### config.mk
export PLATFORM = asap7
export DESIGN_NAME = bcd_operand_entry
export DESIGN_NICKNAME = d
export VERILOG_FILES = /design/src/rtl/bcd_operand_entry.sv
export SDC_FILE = /design/constraint.sdc
export NUM_CORES = 1
export LEC_CHECK = 0
export BUFFER_PORTS_ARGS = -buffer_cell BUFx2_ASAP7_75t_R
export CAP_MARGIN = 0
export CORE_MARGIN = 3
export CORE_UTILIZATION = 44
export CORNER = BC
export CTS_CLUSTER_SIZE = 28
export DETAILED_ROUTE_END_ITERATION = 6
export HOLD_SLACK_MARGIN = 6.0
export SYNTH_ARGS = -nofsm -noshare
export SYNTH_HDL_FRONTEND = slang
export SYNTH_SLANG_ARGS = --single-unit
### constraint.sdc
# times in ps, capacitances in fF
create_clock -name CLOCK_50 -period 330 [get_ports CLOCK_50]
set_clock_uncertainty 10 [all_clocks]
set_input_delay 66 -clock CLOCK_50 [delete_from_list [all_inputs] [get_ports CLOCK_50]]
set_output_delay 66 -clock CLOCK_50 [all_outputs]
set_load 10 [all_outputs]
### src/rtl/bcd_operand_entry.sv
// Pushbutton operand entry for the two-digit BCD calculator: three debounced keys edit
// four registered BCD digits, an edit cursor and the operator bit.

module bcd_key_debounce #(
  parameter int   DEBOUNCE_CYCLES = 500000,
  parameter int   REPEAT_DELAY    = 25000000,
  parameter int   REPEAT_RATE     = 5000000,
  parameter logic REPEAT_EN       = 1'b0,
  parameter int   CW              = 25
) (
  input  logic clk,
  input  logic rst_n,
  input  logic key_n,
  output logic key_ev
);
  localparam logic [CW-1:0] DB_LAST  = CW'(DEBOUNCE_CYCLES - 1);
  localparam logic [CW-1:0] RD_LAST  = CW'(REPEAT_DELAY - 1);
  localparam logic [CW-1:0] RR_LAST  = CW'(REPEAT_RATE - 1);

  typedef enum logic [1:0] {RELEASED, PRESS_CNT, PRESSED, REL_CNT} state_t;

  logic          sync_a, sync_b;
  state_t        state, state_nxt;
  logic [CW-1:0] cnt, cnt_nxt;
  logic [CW-1:0] rcnt, rcnt_nxt;
  logic          first, first_nxt;
  logic          armed, armed_nxt;
  logic          press_ev, rpt_ev;

  always_ff @(posedge clk or negedge rst_n) begin
    if (!rst_n) begin
      sync_a <= 1'b1;
      sync_b <= 1'b1;
      state  <= REL_CNT;
      cnt    <= '0;
      rcnt   <= '0;
      first  <= 1'b1;
      armed  <= 1'b0;
    end else begin
      sync_a <= key_n;
      sync_b <= sync_a;
      state  <= state_nxt;
      cnt    <= cnt_nxt;
      rcnt   <= rcnt_nxt;
      first  <= first_nxt;
      armed  <= armed_nxt;
    end
  end

  // Auto-repeat is armed only by an accepted press, so a key held through reset never repeats.
  always_comb begin
    state_nxt = state;
    cnt_nxt   = cnt;
    rcnt_nxt  = '0;
    first_nxt = first;
    armed_nxt = armed;
    case (state)
      RELEASED: begin
        armed_nxt = 1'b0;
        if (!sync_b) begin
          state_nxt = PRESS_CNT;
          cnt_nxt   = '0;
        end
      end
      PRESS_CNT: begin
        if (sync_b) begin
          state_nxt = RELEASED;
        end else if (cnt == DB_LAST) begin
          state_nxt = PRESSED;
          armed_nxt = 1'b1;
          first_nxt = 1'b1;
        end else begin
          cnt_nxt = cnt + 1'b1;
        end
      end
      PRESSED: begin
        if (sync_b) begin
          state_nxt = REL_CNT;
          cnt_nxt   = '0;
        end else if (REPEAT_EN && armed) begin
          if (rpt_ev) first_nxt = 1'b0;
          else        rcnt_nxt  = rcnt + 1'b1;
        end
      end
      REL_CNT: begin
        if (!sync_b) begin
          state_nxt = PRESSED;
          first_nxt = 1'b1;
        end else if (cnt == DB_LAST) begin
          state_nxt = RELEASED;
        end else begin
          cnt_nxt = cnt + 1'b1;
        end
      end
      default: state_nxt = REL_CNT;
    endcase
  end

  always_comb begin
    press_ev = (state == PRESS_CNT) && !sync_b && (cnt == DB_LAST);
    rpt_ev   = REPEAT_EN && armed && (state == PRESSED) && !sync_b &&
               (first ? (rcnt == RD_LAST) : (rcnt == RR_LAST));
    key_ev   = press_ev || rpt_ev;
  end
endmodule

module bcd_operand_entry #(
  parameter int DEBOUNCE_CYCLES = 500000,
  parameter int REPEAT_DELAY    = 25000000,
  parameter int REPEAT_RATE     = 5000000
) (
  input  logic       CLOCK_50,
  input  logic       RST_N,
  input  logic       KEY_NEXT_N,
  input  logic       KEY_INC_N,
  input  logic       KEY_OP_N,
  output logic [3:0] DIGIT3,
  output logic [3:0] DIGIT2,
  output logic [3:0] DIGIT1,
  output logic [3:0] DIGIT0,
  output logic       OPERATOR,
  output logic [3:0] CURSOR,
  output logic       CHANGED
);
  localparam int MAX_AB = (DEBOUNCE_CYCLES > REPEAT_DELAY) ? DEBOUNCE_CYCLES : REPEAT_DELAY;
  localparam int MAXP   = (MAX_AB > REPEAT_RATE) ? MAX_AB : REPEAT_RATE;
  localparam int CW     = $clog2(MAXP);

  logic       next_ev, inc_ev, op_ev;
  logic [3:0] digit [4];

  function automatic logic [3:0] bcd_inc(input logic [3:0] d);
    if (d >= 4'd9) return 4'd0;
    return d + 4'd1;
  endfunction

  bcd_key_debounce #(
    .DEBOUNCE_CYCLES(DEBOUNCE_CYCLES), .REPEAT_DELAY(REPEAT_DELAY),
    .REPEAT_RATE(REPEAT_RATE), .REPEAT_EN(1'b0), .CW(CW)
  ) u_next (.clk(CLOCK_50), .rst_n(RST_N), .key_n(KEY_NEXT_N), .key_ev(next_ev));

  bcd_key_debounce #(
    .DEBOUNCE_CYCLES(DEBOUNCE_CYCLES), .REPEAT_DELAY(REPEAT_DELAY),
    .REPEAT_RATE(REPEAT_RATE), .REPEAT_EN(1'b1), .CW(CW)
  ) u_inc (.clk(CLOCK_50), .rst_n(RST_N), .key_n(KEY_INC_N), .key_ev(inc_ev));

  bcd_key_debounce #(
    .DEBOUNCE_CYCLES(DEBOUNCE_CYCLES), .REPEAT_DELAY(REPEAT_DELAY),
    .REPEAT_RATE(REPEAT_RATE), .REPEAT_EN(1'b0), .CW(CW)
  ) u_op (.clk(CLOCK_50), .rst_n(RST_N), .key_n(KEY_OP_N), .key_ev(op_ev));

  // INC selects its digit with the cursor value from before any same-cycle rotation.
  always_ff @(posedge CLOCK_50 or negedge RST_N) begin
    if (!RST_N) begin
      for (int n = 0; n < 4; n++) digit[n] <= 4'd0;
      OPERATOR <= 1'b0;
      CURSOR   <= 4'b1000;
      CHANGED  <= 1'b0;
    end else begin
      for (int n = 0; n < 4; n++) begin
        if (inc_ev && CURSOR[n]) digit[n] <= bcd_inc(digit[n]);
      end
      if (next_ev) CURSOR <= {CURSOR[0], CURSOR[3:1]};
      if (op_ev)   OPERATOR <= ~OPERATOR;
      CHANGED <= inc_ev || next_ev || op_ev;
    end
  end

  assign DIGIT3 = digit[3];
  assign DIGIT2 = digit[2];
  assign DIGIT1 = digit[1];
  assign DIGIT0 = digit[0];
endmodule

# Word level (Yosys, flattened, before mapping)
# Index checks and enable logic that the tools add are counted.
# totals
out_inout_bits,22
elab_cells,172
reg_bits,136
input_bits,5
# op_classes
n_addsub,8
magnitude_cmp,4
eq_ne,37
n_bitwise,1
mux,68
n_reduce_logical,32
# op_table
operator,count
2-to-1 mux 25 bit,19
case mux 25 bit (4 select lines),3
"adder 25 x 1 -> 25 bit, second input constant",4
"equality test 25 x 19 -> 1 bit, second input constant",3
2-to-1 mux 2 bit,18
2-to-1 mux 4 bit,8
"equality test 25 x 23 -> 1 bit, second input constant",1
"equality test 25 bit, second input constant",1
case mux 2 bit (4 select lines),3
AND reduction 4 bit,6
"!= test 2 x 1 -> 1 bit, second input constant",9
"adder 4 x 1 -> 4 bit, second input constant",4
"greater-or-equal comparator 4 bit, second input constant",4
"!= test 2 bit, second input constant",8
2-to-1 mux 1 bit,15
logical AND 1 bit,13
"equality test 2 bit, second input constant",6
"!= test 3 x 1 -> 1 bit, second input constant",3
"!= test 3 bit, second input constant",3
AND reduction 7 bit,1
"equality test 2 x 1 -> 1 bit, second input constant",3
zero test 2 bit,3
zero test 1 bit,3
logical OR 1 bit,3
other kinds (6),6

# Longest topological paths before layout
# Gate-level depths: netlist (run 1).
# depth
depth_word,8
ltp_mapped,10
depth_no_buf,7

# Hierarchy
# Synthesis (run 1) repeated with hierarchy kept, for this count alone.
# hier_totals
hier_cells,766
area_unflattened_um2,112.222
# modules_own_cells
mod,cells_per_inst,area_per_inst_um2,n_inst,seq_area_each_um2
bcd_key_debounce (u_next ...),163,24.640,2,10.993
bcd_key_debounce (u_inc),317,45.840,1,21.228
bcd_operand_entry,123,17.102,1,8.340

# Worst setup path after synthesis (run 1)
# No wires, ideal clock.
# synth_path
kind,reg2reg
from,register u_inc.rcnt[0]
to,register u_inc.rcnt[21]
slack_ps,60.2
n_path_buf,1
path_stages_with_launch,8
t_arrival_ps,245.2
period_less_slack_ps,269.8
setup_ps,14.6
required_time_ps,305.4
path_cell_list,DFFASRHQNx1 > OR5x1 > BUFx6f > OR4x2 > OR4x2 > OR4x1 > XOR2x2 > AND2x2
# synth_via
elab_chain_len,7
word_cells_on_any_way,9
cone_classes,1 x add/sub; 2 x eq/ne; 5 x mux; 1 x reduce/logical
# synth_lines
element,line,source
from (decl),25,"logic [CW-1:0] rcnt, rcnt_nxt;"
from (signal assigned),44,rcnt <= rcnt_nxt;
"parallel branches: the longest is 3 deep, another holds adder 25 x 1 -> 25 bit",n/a,
2-to-1 mux 25 bit (*),81,if (rpt_ev) first_nxt = 1'b0;
2-to-1 mux 25 bit (*),80,end else if (REPEAT_EN && armed) begin
2-to-1 mux 25 bit (*),77,if (sync_b) begin
2-to-1 mux 25 bit (*),57,case (state)
named net u_inc.rcnt_nxt[21],25,
# Mark *: on every way through the listed nets, which the timed path passes.
# A chain may end at the register's enable or synchronous reset.

# Worst setup path in the final report (run 1)
# layout_path
from,register u_inc.rcnt[0]
to,register u_inc.rcnt[22]
# The elaborated chain is that of the path after synthesis.

==> results of run 1 <==
==> power groups by stage <==
stage	logic (mW)	registers (mW)	clock network, mW
floorplan	0.0642	0.394	0
global placement	0.0819	0.396	0
detailed placement	0.0826	0.396	0
CTS	0.0845	0.388	0.632
global route	0.0906	0.388	0.654
finish	0.0846	0.387	0.623
==> logic make-up (layout without fill, tap and decap cells) <==
group | Yosys count | count (layout) | share of synthesized area [%]
other | 1 | 136 | 0.0415
xor gates and xnor gates | 23 | 23 | 3.50
and+or+nand+nor | 316 | 316 | 28.1
AOI/OAI and AO/OA | 142 | 142 | 14.4
buffers and inverters | 93 | 134 | 5.01
DFF | 136 | 136 | 49.0
==> synth_stat cells, drive strengths merged, types with 26 or more instances <==
cell,count
OR2,34
DFFASRHQN,136
OR3,44
AND3,54
BUF,33
AND4,32
AO21,44
NOR2,33
OA21,26
INV,60
OAI21,40
NAND2,42
==> cell type report <==
cell class / instances / area [sq um]
tie: 136 / 5.95
clock buffer: 19 / 3.62
inverter: 60 / 2.62
clock inverter: 13 / 1.97
sequential: 136 / 51.6
timing repair buffer: 42 / 3.34
fill: 1165 / 113
tap: 112 / 3.27
multi-input combinational: 481 / 48.4
==> flip-flops by register name (all words and copies together), names as in the netlist, 2 cells and up <==
register,flops
CURSOR,4
u_inc.state,2
u_op.cnt,25
u_inc.rcnt,25
u_inc.cnt,25
DIGIT2,4
u_next.cnt,25
DIGIT1,4
u_op.state,2
DIGIT3,4
DIGIT0,4
u_next.state,2
==> routing by layer <==
metal	global-route usage [%]	part of all wire, %
M2	12.2	40
M3	10.1	50
M4	1.91	8.1
M5	0.826	1.1
M6	0	0
M7	0	0
==> path summary, 6_finish.rpt <==
path,slack [ps],depth (start not counted),to
hold reg to reg,20,1,u_inc.sync_b
setup reg to reg,38,6,u_inc.rcnt[22]
setup / recovery,38,6,u_inc.rcnt[22]
hold / removal,7,1,u_inc.rcnt[16]
min in group CLOCK_50,15,3,u_next.sync_a
max in group asynchronous,203,3,u_inc.rcnt[0]
==> timing repair <==
| item | in CTS | in global routing |
|---|---|---|
| hold buffers | 6 | 0 |
| setup buffers | 0 | 0 |
| endpoints found under the hold margin | 3 | 0 |
==> worst register-to-register path, delay by kind of cell, from the launching register on <==
kind / cells / stage delay [ps]
AO/OA/AOI/OAI: 1 / 11
AND/OR/NAND/NOR: 5 / 204
flip-flops: 1 / 54
==> results.md, run 1 <==
* Final worst slack at about 38 ps
* Post-synthesis register bit count at 136
* Cell Int Power at 0.735 mW
* Finished Layout Cells at 999
* YS warnings at 1
* Switching share of power at 32.9%
* First-pass GRT wire length at 3.19 mm
* Top cell by count, worst path: OR3x1
* Slew @ Worst Pin at approximately 130 ps
* RSZ-0062 raised after global routing: false
* Synth area leader: DFFASRHQNx1
* CTS sink count at 136
* DR vias/cell at 7.15
* Worst-path clk slew at 13 ps
* Setup tns final at 0 ps
* Sequential Power Share at between 30 and 40%
* I/O pin total at 27
* Mean Syn Cell Area at 0.148 sq um
* Root Buffer: BUFx4
* Crit-path cells: OR5x1 -> OR4x2 -> OR3x1 -> OR4x1 -> OR3x1 -> AOI211x1
* Initial Util at 45.1%
* Post-synth top area share at 49.0%
* Total number of vias at 7,147
* Critical path's top delay family: simple AND/OR/NAND/NOR gates
* Nets@finish at 879
* Arrival @ worst endpoint at between 300 and 400 ps
* Hpwl dp at approximately 1.4 mm
* Fin Hold WS at 7.17 ps
* Leakage at 55.9 nW
* Worst r2r src: u_inc.rcnt[0]
* Largest net degree at the start of global routing at between 40 and 50
* Vias in the first global route at 6,400
* Clock Tree Buf Depth at 2
* Top cells by area, synth: DFFASRHQNx1 (49%), AND3x1 (4.5%), OAI21x1 (4.4%)
* DRT iter0 DRCs at 260
* Final Hold Viols at 0
* CTS H-tree lvls at 4
* Slowest CP cell: OR5x1
* Placed Instances at 961
* # diodes at 0
* Share of cells above drive strength 1 at 22.0%
* Switch Pwr at 0.360 mW
* Pwr per Cell Area at roughly 9100 nW/um^2
* Fin. max-slew vios at 0
* Worst slack, placed at 41.4 ps
* Mapped Cells at 711
* Finished Core Util at about half
* Post-DRT Antenna Nets at 0
* Crit path kind: register to register
* Most frequent cells in the layout: DFFASRHQNx1 (136), TIEHIx1 (136), INVx1 (60), AND3x1 (54), AO21x1 (44)
* Die Area at 461 sq um
* DRT M2 WL at 789 microns
* Congestion Overflow GR at 0
* Final instance area at 121 sq um
* Total wire length at 1.95 mm
* Tot Pwr at ~1.1 mW
* Site Rows at 56
* Hold Crit Class: primary input to asynchronous set/reset pin
* CP Capture Type: register
* Clock period minus worst slack at 292 ps
* Max-cap violation count at 0
* Max_slew headroom at about three fifths
* Fmax at 3.42 GHz
* Die Ht at 21.5 microns
* Status: finished, final reports clean
* Gr usage total at slightly above 5%
* Die width at 21.5 microns
* Crit path from: u_inc.rcnt[0]
* Startpoint types: register
* # setup viols final at 0
* Post-cts resize count at 0
* Worst EP required at 366 ps
* Clk Latency, worst-skew pair at 64 ps
* VDD IR max at 3.95 mV
* Synth-to-layout area growth at 14.7%
* M4 Routed Length at 158 microns
* M3 WL at 982 microns
* CTS tree: built
* Critical path peak fanout at 8
* GPL Wtd Cong at about 0.55
* Area after DPL at 115 sq um
* DRC at 0
* CP bufs+invs at 0
* Slowest stage delay, CP at between 50 and 60 ps
* Synth Flop Type: DFFASRHQNx1
* Comb pwr share at under 10%
* CTS Buf Count at 17
* Port buffer count at 26
* Drt pass-1 iters at 4
* Post-Syn Area at ~110 sq um
* Clock Power Share at between 50% and 60%
* Sequential element share of the synthesized area at about 50%
* Async S/R FF share, synth at between 90% and 100%
* Core area at 234 sq um
* WL/cell at just under 2 microns
* Synth cell types at 36
* Period utilization at just under 90%
Note: power is estimated with default switching activity, not from simulation.
==> inputs of run 2 (changes only) <==
- CORE_MARGIN: 3 -> not set
- RECOVER_POWER: not set -> 25
- SKIP_LAST_GASP: not set -> 1
==> results.md, run 2 (synthesis results as in run 1) <==
* Status: finished, final reports clean
* Slew @ Worst Pin at 166 ps
* Worst EP required at 368 ps
* Fmax at 3.43 GHz
* CTS Buf Count at 17
* Arrival @ worst endpoint at 329 ps
* M4 Routed Length at 127 microns
* Setup tns final at 0 ps
* Critical path peak fanout at 8
* Die Ht at 17.5 microns
* Slowest CP cell: OR5x1
* Leakage at 55.9 nW
* # setup viols final at 0
* DRT M2 WL at between 700 and 800 microns
* Comb pwr share at 7.5%
* Crit path kind: register to register
* Sequential Power Share at 35.3%
* Max-cap violation count at 0
* R2R Setup Slk at approximately 38 ps
* Nets@finish at 880
* Switch Pwr at 0.348 mW
* Top cell by count, worst path: OR3x1
* CTS tree: built
* Final worst slack at 38.3 ps
* M3 WL at roughly 1.0 mm
* Largest net degree at the start of global routing at 41
* Root Buffer: BUFx4
* Congestion Overflow GR at 0
* Initial Util at 44.3%
* Switching share of power at approximately a third
* DRT iter0 DRCs at 142
* I/O pin total at 27
* GPL Wtd Cong at 0.567
* Worst slack, placed at 41.8 ps
* Post-cts resize count at 0
* Most frequent cells in the layout: DFFASRHQNx1 (136), TIEHIx1 (136), INVx1 (60), AND3x1 (54), AO21x1 (44)
* Gr usage total at 7.88%
* Startpoint types: register
* Die Area at 305 sq um
* Clock period minus worst slack at 292 ps
* Post-DRT Antenna Nets at 0
* WL/cell at 1.93 microns
* Critical path's top delay family: simple AND/OR/NAND/NOR gates
* Worst-path clk slew at 12 ps
* Slowest stage delay, CP at roughly 55 ps
* Die width at 17.5 microns
* Core area at approximately 240 sq um
* Clock Tree Buf Depth at 2
* Total wire length at between 1.5 and 2 mm
* Hold Crit Class: primary input to register
* Fin Hold WS at 14.8 ps
* Cell Int Power at 0.752 mW
* DR vias/cell at 7.23
* CP Capture Type: register
* Site Rows at 57
* Total number of vias at 7,241
* Max_slew headroom at 48.1%
* Crit-path cells: OR5x1 -> OR4x2 -> OR3x1 -> OR4x1 -> OR3x1 -> AOI211x1
* Synth-to-layout area growth at 14.1%
* # diodes at 0
* Clk Latency, worst-skew pair at 64 ps
* VDD IR max at 3.72 mV
* RSZ-0062 raised after global routing: false
* Share of cells above drive strength 1 at 22.0%
* Pwr per Cell Area at 9160 nW/um^2
* Drt pass-1 iters at 4
* Port buffer count at 26
* First-pass GRT wire length at 3.15 mm
* Period utilization at 88.4%
* Vias in the first global route at 6,584
* CTS H-tree lvls at 4
* Hpwl dp at about 1.4 mm
* Final Hold Viols at 0
* CTS sink count at 136
* Clock Power Share at between 50% and 60%
* DRC at 0
* CP bufs+invs at 0
* Fin. max-slew vios at 0
==> run 2: power groups by stage <==
| stage | registers, mW | clock network [mW] | logic, mW |
|---|---|---|---|
| 6_report | 0.389 | 0.629 | 0.0830 |
| 5_1_grt | 0.390 | 0.655 | 0.0880 |
| 4_1_cts | 0.389 | 0.636 | 0.0830 |
| 3_5_place_dp | 0.398 | 0 | 0.0811 |
| 3_3_place_gp | 0.397 | 0 | 0.0801 |
| 2_1_floorplan | 0.394 | 0 | 0.0642 |
==> run 2: through the flow <==
| step | instance area, sq um | power [mW] | cells | util (%) |
|---|---|---|---|---|
| after floorplan | 111 | 0.458 | 846 | - |
| after global placement | 115 | 0.477 | 963 | 48.3 |
| after CTS | 120 | 1.11 | 1000 | 50.6 |
| after detailed placement | 115 | 0.479 | 963 | 48.3 |
| after global routing | 120 | 1.13 | 1001 | 50.5 |
| final | 120 | 1.10 | 1001 | 50.5 |
==> run 2: path summary, 6_finish.rpt <==
check,cells after the start,endpoint,from
worst min register to register,1,u_next.sync_b,u_next.sync_a
worst min-delay path,3,u_op.sync_a,KEY_OP_N
worst max register to register,6,u_inc.rcnt[22],u_inc.rcnt[0]
min in group asynchronous,2,u_inc.rcnt[11],RST_N
worst max-delay path,6,u_inc.rcnt[22],u_inc.rcnt[0]
max in group asynchronous,4,u_inc.cnt[20],RST_N
==> run 2: worst reg2reg max path, stage delays in order (launching register included) <==
cell and delay, ps:
DFFASRHQNx1 54, OR5x1 55, OR4x2 46, OR3x1 40, OR4x1 39, OR3x1 24, AOI211x1 10
==> run 2: repair_timing <==
item / CTS / global route
endpoints found under the hold margin: 3 / 1
hold buffers: 6 / 1
setup buffers: 0 / 0
==> run 2: cell type report <==
cell class              count  area, sq um
fillers                  1214          118
flip-flops and latches    136         51.6
inverters                  60         2.62
repair buffers             43         3.31
clock buffers              19         3.83
well taps                 114         3.32
clock inverters            12         1.11
tie cells                 136         5.95
multi-input cells         481         48.4
==> run 2: routing by layer <==
metal	GRT usage (%)	vias up	share of wire, %
M2	17.9	4185	40
M3	16.4	321	52
M1	-	2700	-
M5	1.69	0	1.5
M6	0	0	0
M7	0	-	0
M4	2.52	35	6.6
==> inputs of run 3 (changes only) <==
- CTS_BUF_LIST: not set -> BUFx4_ASAP7_75t_R BUFx8_ASAP7_75t_R BUFx16f_ASAP7_75t_R
==> results.md, run 3 (synthesis results as in run 1) <==
* Nets@finish at 885
* DRT iter0 DRCs at 157
* Hold Crit Class: primary input to register
* Crit-path cells: OR5x1 -> OR4x2 -> OR3x1 -> OR4x1 -> OR3x1 -> AOI211x1
* Hpwl dp at 1.39 mm
* Cell Int Power at between 0.9 and 1 mW
* Most frequent cells in the layout: DFFASRHQNx1 (136), TIEHIx1 (136), INVx1 (60), AND3x1 (54), AO21x1 (44)
* Hold Path End: u_op.sync_a
* Max-cap violation count at 0
* GPL Wtd Cong at 0.567
* Slew @ Worst Pin at 173 ps
* CTS tree: built
* RSZ-0062 raised after global routing: false
* Area occupied by multi-input gates at 48.4 sq um
* Fin Hold WS at 11.9 ps
* M3 WL at 1.01 mm
* Gr usage total at 7.88%
* Slowest stage delay, CP at 55 ps
* I/O pin total at 27
* Critical path's top delay family: simple AND/OR/NAND/NOR gates
* CTS Buf Count at 17
* Initial Util at 44.3%
* Startpoint types: register
* Clock Tree Buf Depth at 2
* Crit path kind: register to register
* Setup tns final at 0 ps
* Switch Pwr at 0.384 mW
* Worst r2r src: u_inc.rcnt[0]
* WL/cell at ~1.9 microns
* Total number of vias at 7,197
* Worst slack, placed at 41.8 ps
* Hold Crit Depth at 4
* Vias in the first global route at 6,544
* Slowest CP cell: OR5x1
* Sequential Power Share at 30.3%
* Cell depth of the worst flop-to-flop path at 6
* CP Capture Type: register
* Status: finished, final reports clean
* Worst-path clk slew at 11 ps
* R2R Setup Slk at between 30 and 40 ps
* VDD IR max at 7.34 mV
* Final worst slack at 36.8 ps
* DRT M2 WL at roughly 760 microns
* Total wire length at 1.93 mm
* Comb pwr share at 6.6%
* FF-to-FF End: u_inc.rcnt[22]
* Pwr per Cell Area at roughly 11,000 nW/um^2
* Clock period minus worst slack at 293 ps
* DRC at 0
* First-pass GRT wire length at 3.15 mm
* Congestion Overflow GR at 0
* Root Buffer: BUFx4
* Core area at 238 sq um
* Post-cts resize count at 0
* CTS sink count at 136
* # diodes at 0
* Crit path from: u_inc.rcnt[0]
* Largest net degree at the start of global routing at 40
* Top cell by count, worst path: OR3x1
* Clock Power Share at 63.2%
* Max_slew headroom at around 46%
* FILL cells at between 1,000 and 1,500
* CP bufs+invs at 0
* Clk Latency, worst-skew pair at 80 ps
* Die Area at slightly above 300 sq um
* Arrival @ worst endpoint at 346 ps
* Critical path peak fanout at 8
* Worst EP required at about 380 ps
* Switching share of power at 29.9%
* Period utilization at 88.9%
* Die Ht at 17.5 microns
* Port buffer count at 26
* Die width at 17.5 microns
* Synth-to-layout area growth at 15.9%
* Share of cells above drive strength 1 at 22.4%
* Hold_sp: KEY_OP_N
* DR vias/cell at a little over 7
* # setup viols final at 0
* Leakage at between 50 and 60 nW
* Drt pass-1 iters at 4
* Site Rows at between 50 and 60
* M4 Routed Length at approximately 140 microns
* Register area at 51.6 sq um
* Fmax at 3.41 GHz
* Post-DRT Antenna Nets at 0
* Fin. max-slew vios at 0
* Final Hold Viols at 0
* CTS H-tree lvls at 4
[run 3: cell count changes in the layout (fill, tap and decap cells not counted)]
cell | before | now
BUFx12 | 2 | 0
BUFx16f | 0 | 16
BUFx10 | 16 | 0
BUFx2 | 35 | 40
INVx2 | 0 | 2
[run 3: worst register-to-register path, stage by stage, from the launching register on]
cell         delay [ps]
DFFASRHQNx1          53
OR5x1                55
OR4x2                46
OR3x1                40
OR4x1                38
OR3x1                24
AOI211x1             10
[run 3: final cells by class]
class	instances	area share (%)
Inverter	60	2.15
Multi-Input combinational cell	481	39.7
Sequential cell	136	42.3
Clock inverter	14	1.00
Tap cell	114	2.72
Clock buffer	17	4.29
Timing Repair Buffer	48	3.01
Tie cell	136	4.88
[run 3: what timing repair did]
| item | CTS | global route |
|---|---|---|
| hold buffers | 12 | 0 |
| setup buffers | 0 | 0 |
| endpoints found under the hold margin | 33 | 0 |
[run 3: routing by layer]
metal	vias up	global-route usage, %	share of wire [%]
M6	0	0	0
M1	2710	-	-
M2	4158	18.1	39
M5	2	1.37	1.3
M3	290	16.3	52
M7	-	0	0
M4	37	2.72	7.1
[run 3: worst max path at each step]
stage | endpoint | slack, ps | depth (start not counted)
2_1_floorplan | u_inc.rcnt[21] | 60 | 7
3_3_place_gp | u_inc.rcnt[22] | 45 | 6
3_5_place_dp | u_inc.rcnt[22] | 42 | 6
4_1_cts | u_inc.rcnt[22] | 38 | 6
5_1_grt | u_inc.rcnt[22] | 32 | 6
6_report | u_inc.rcnt[22] | 37 | 6
[run 3: metrics by stage]
step	utilization, %	instance area [sq um]	power [mW]	std cells
after floorplan	-	111	0.458	846
after global placement	48.3	115	0.477	963
after detailed placement	48.3	115	0.479	963
after CTS	51.4	122	1.30	1006
after global routing	51.3	122	1.32	1006
final	51.3	122	1.29	1006
[run 3: power groups by stage]
stage	Clock (mW)	Sequential (mW)	Combinational [mW]
global route	0.843	0.390	0.0893
floorplan	0	0.394	0.0642
detailed placement	0	0.398	0.0811
finish	0.813	0.389	0.0844
CTS	0.821	0.390	0.0845
global placement	0	0.397	0.0801
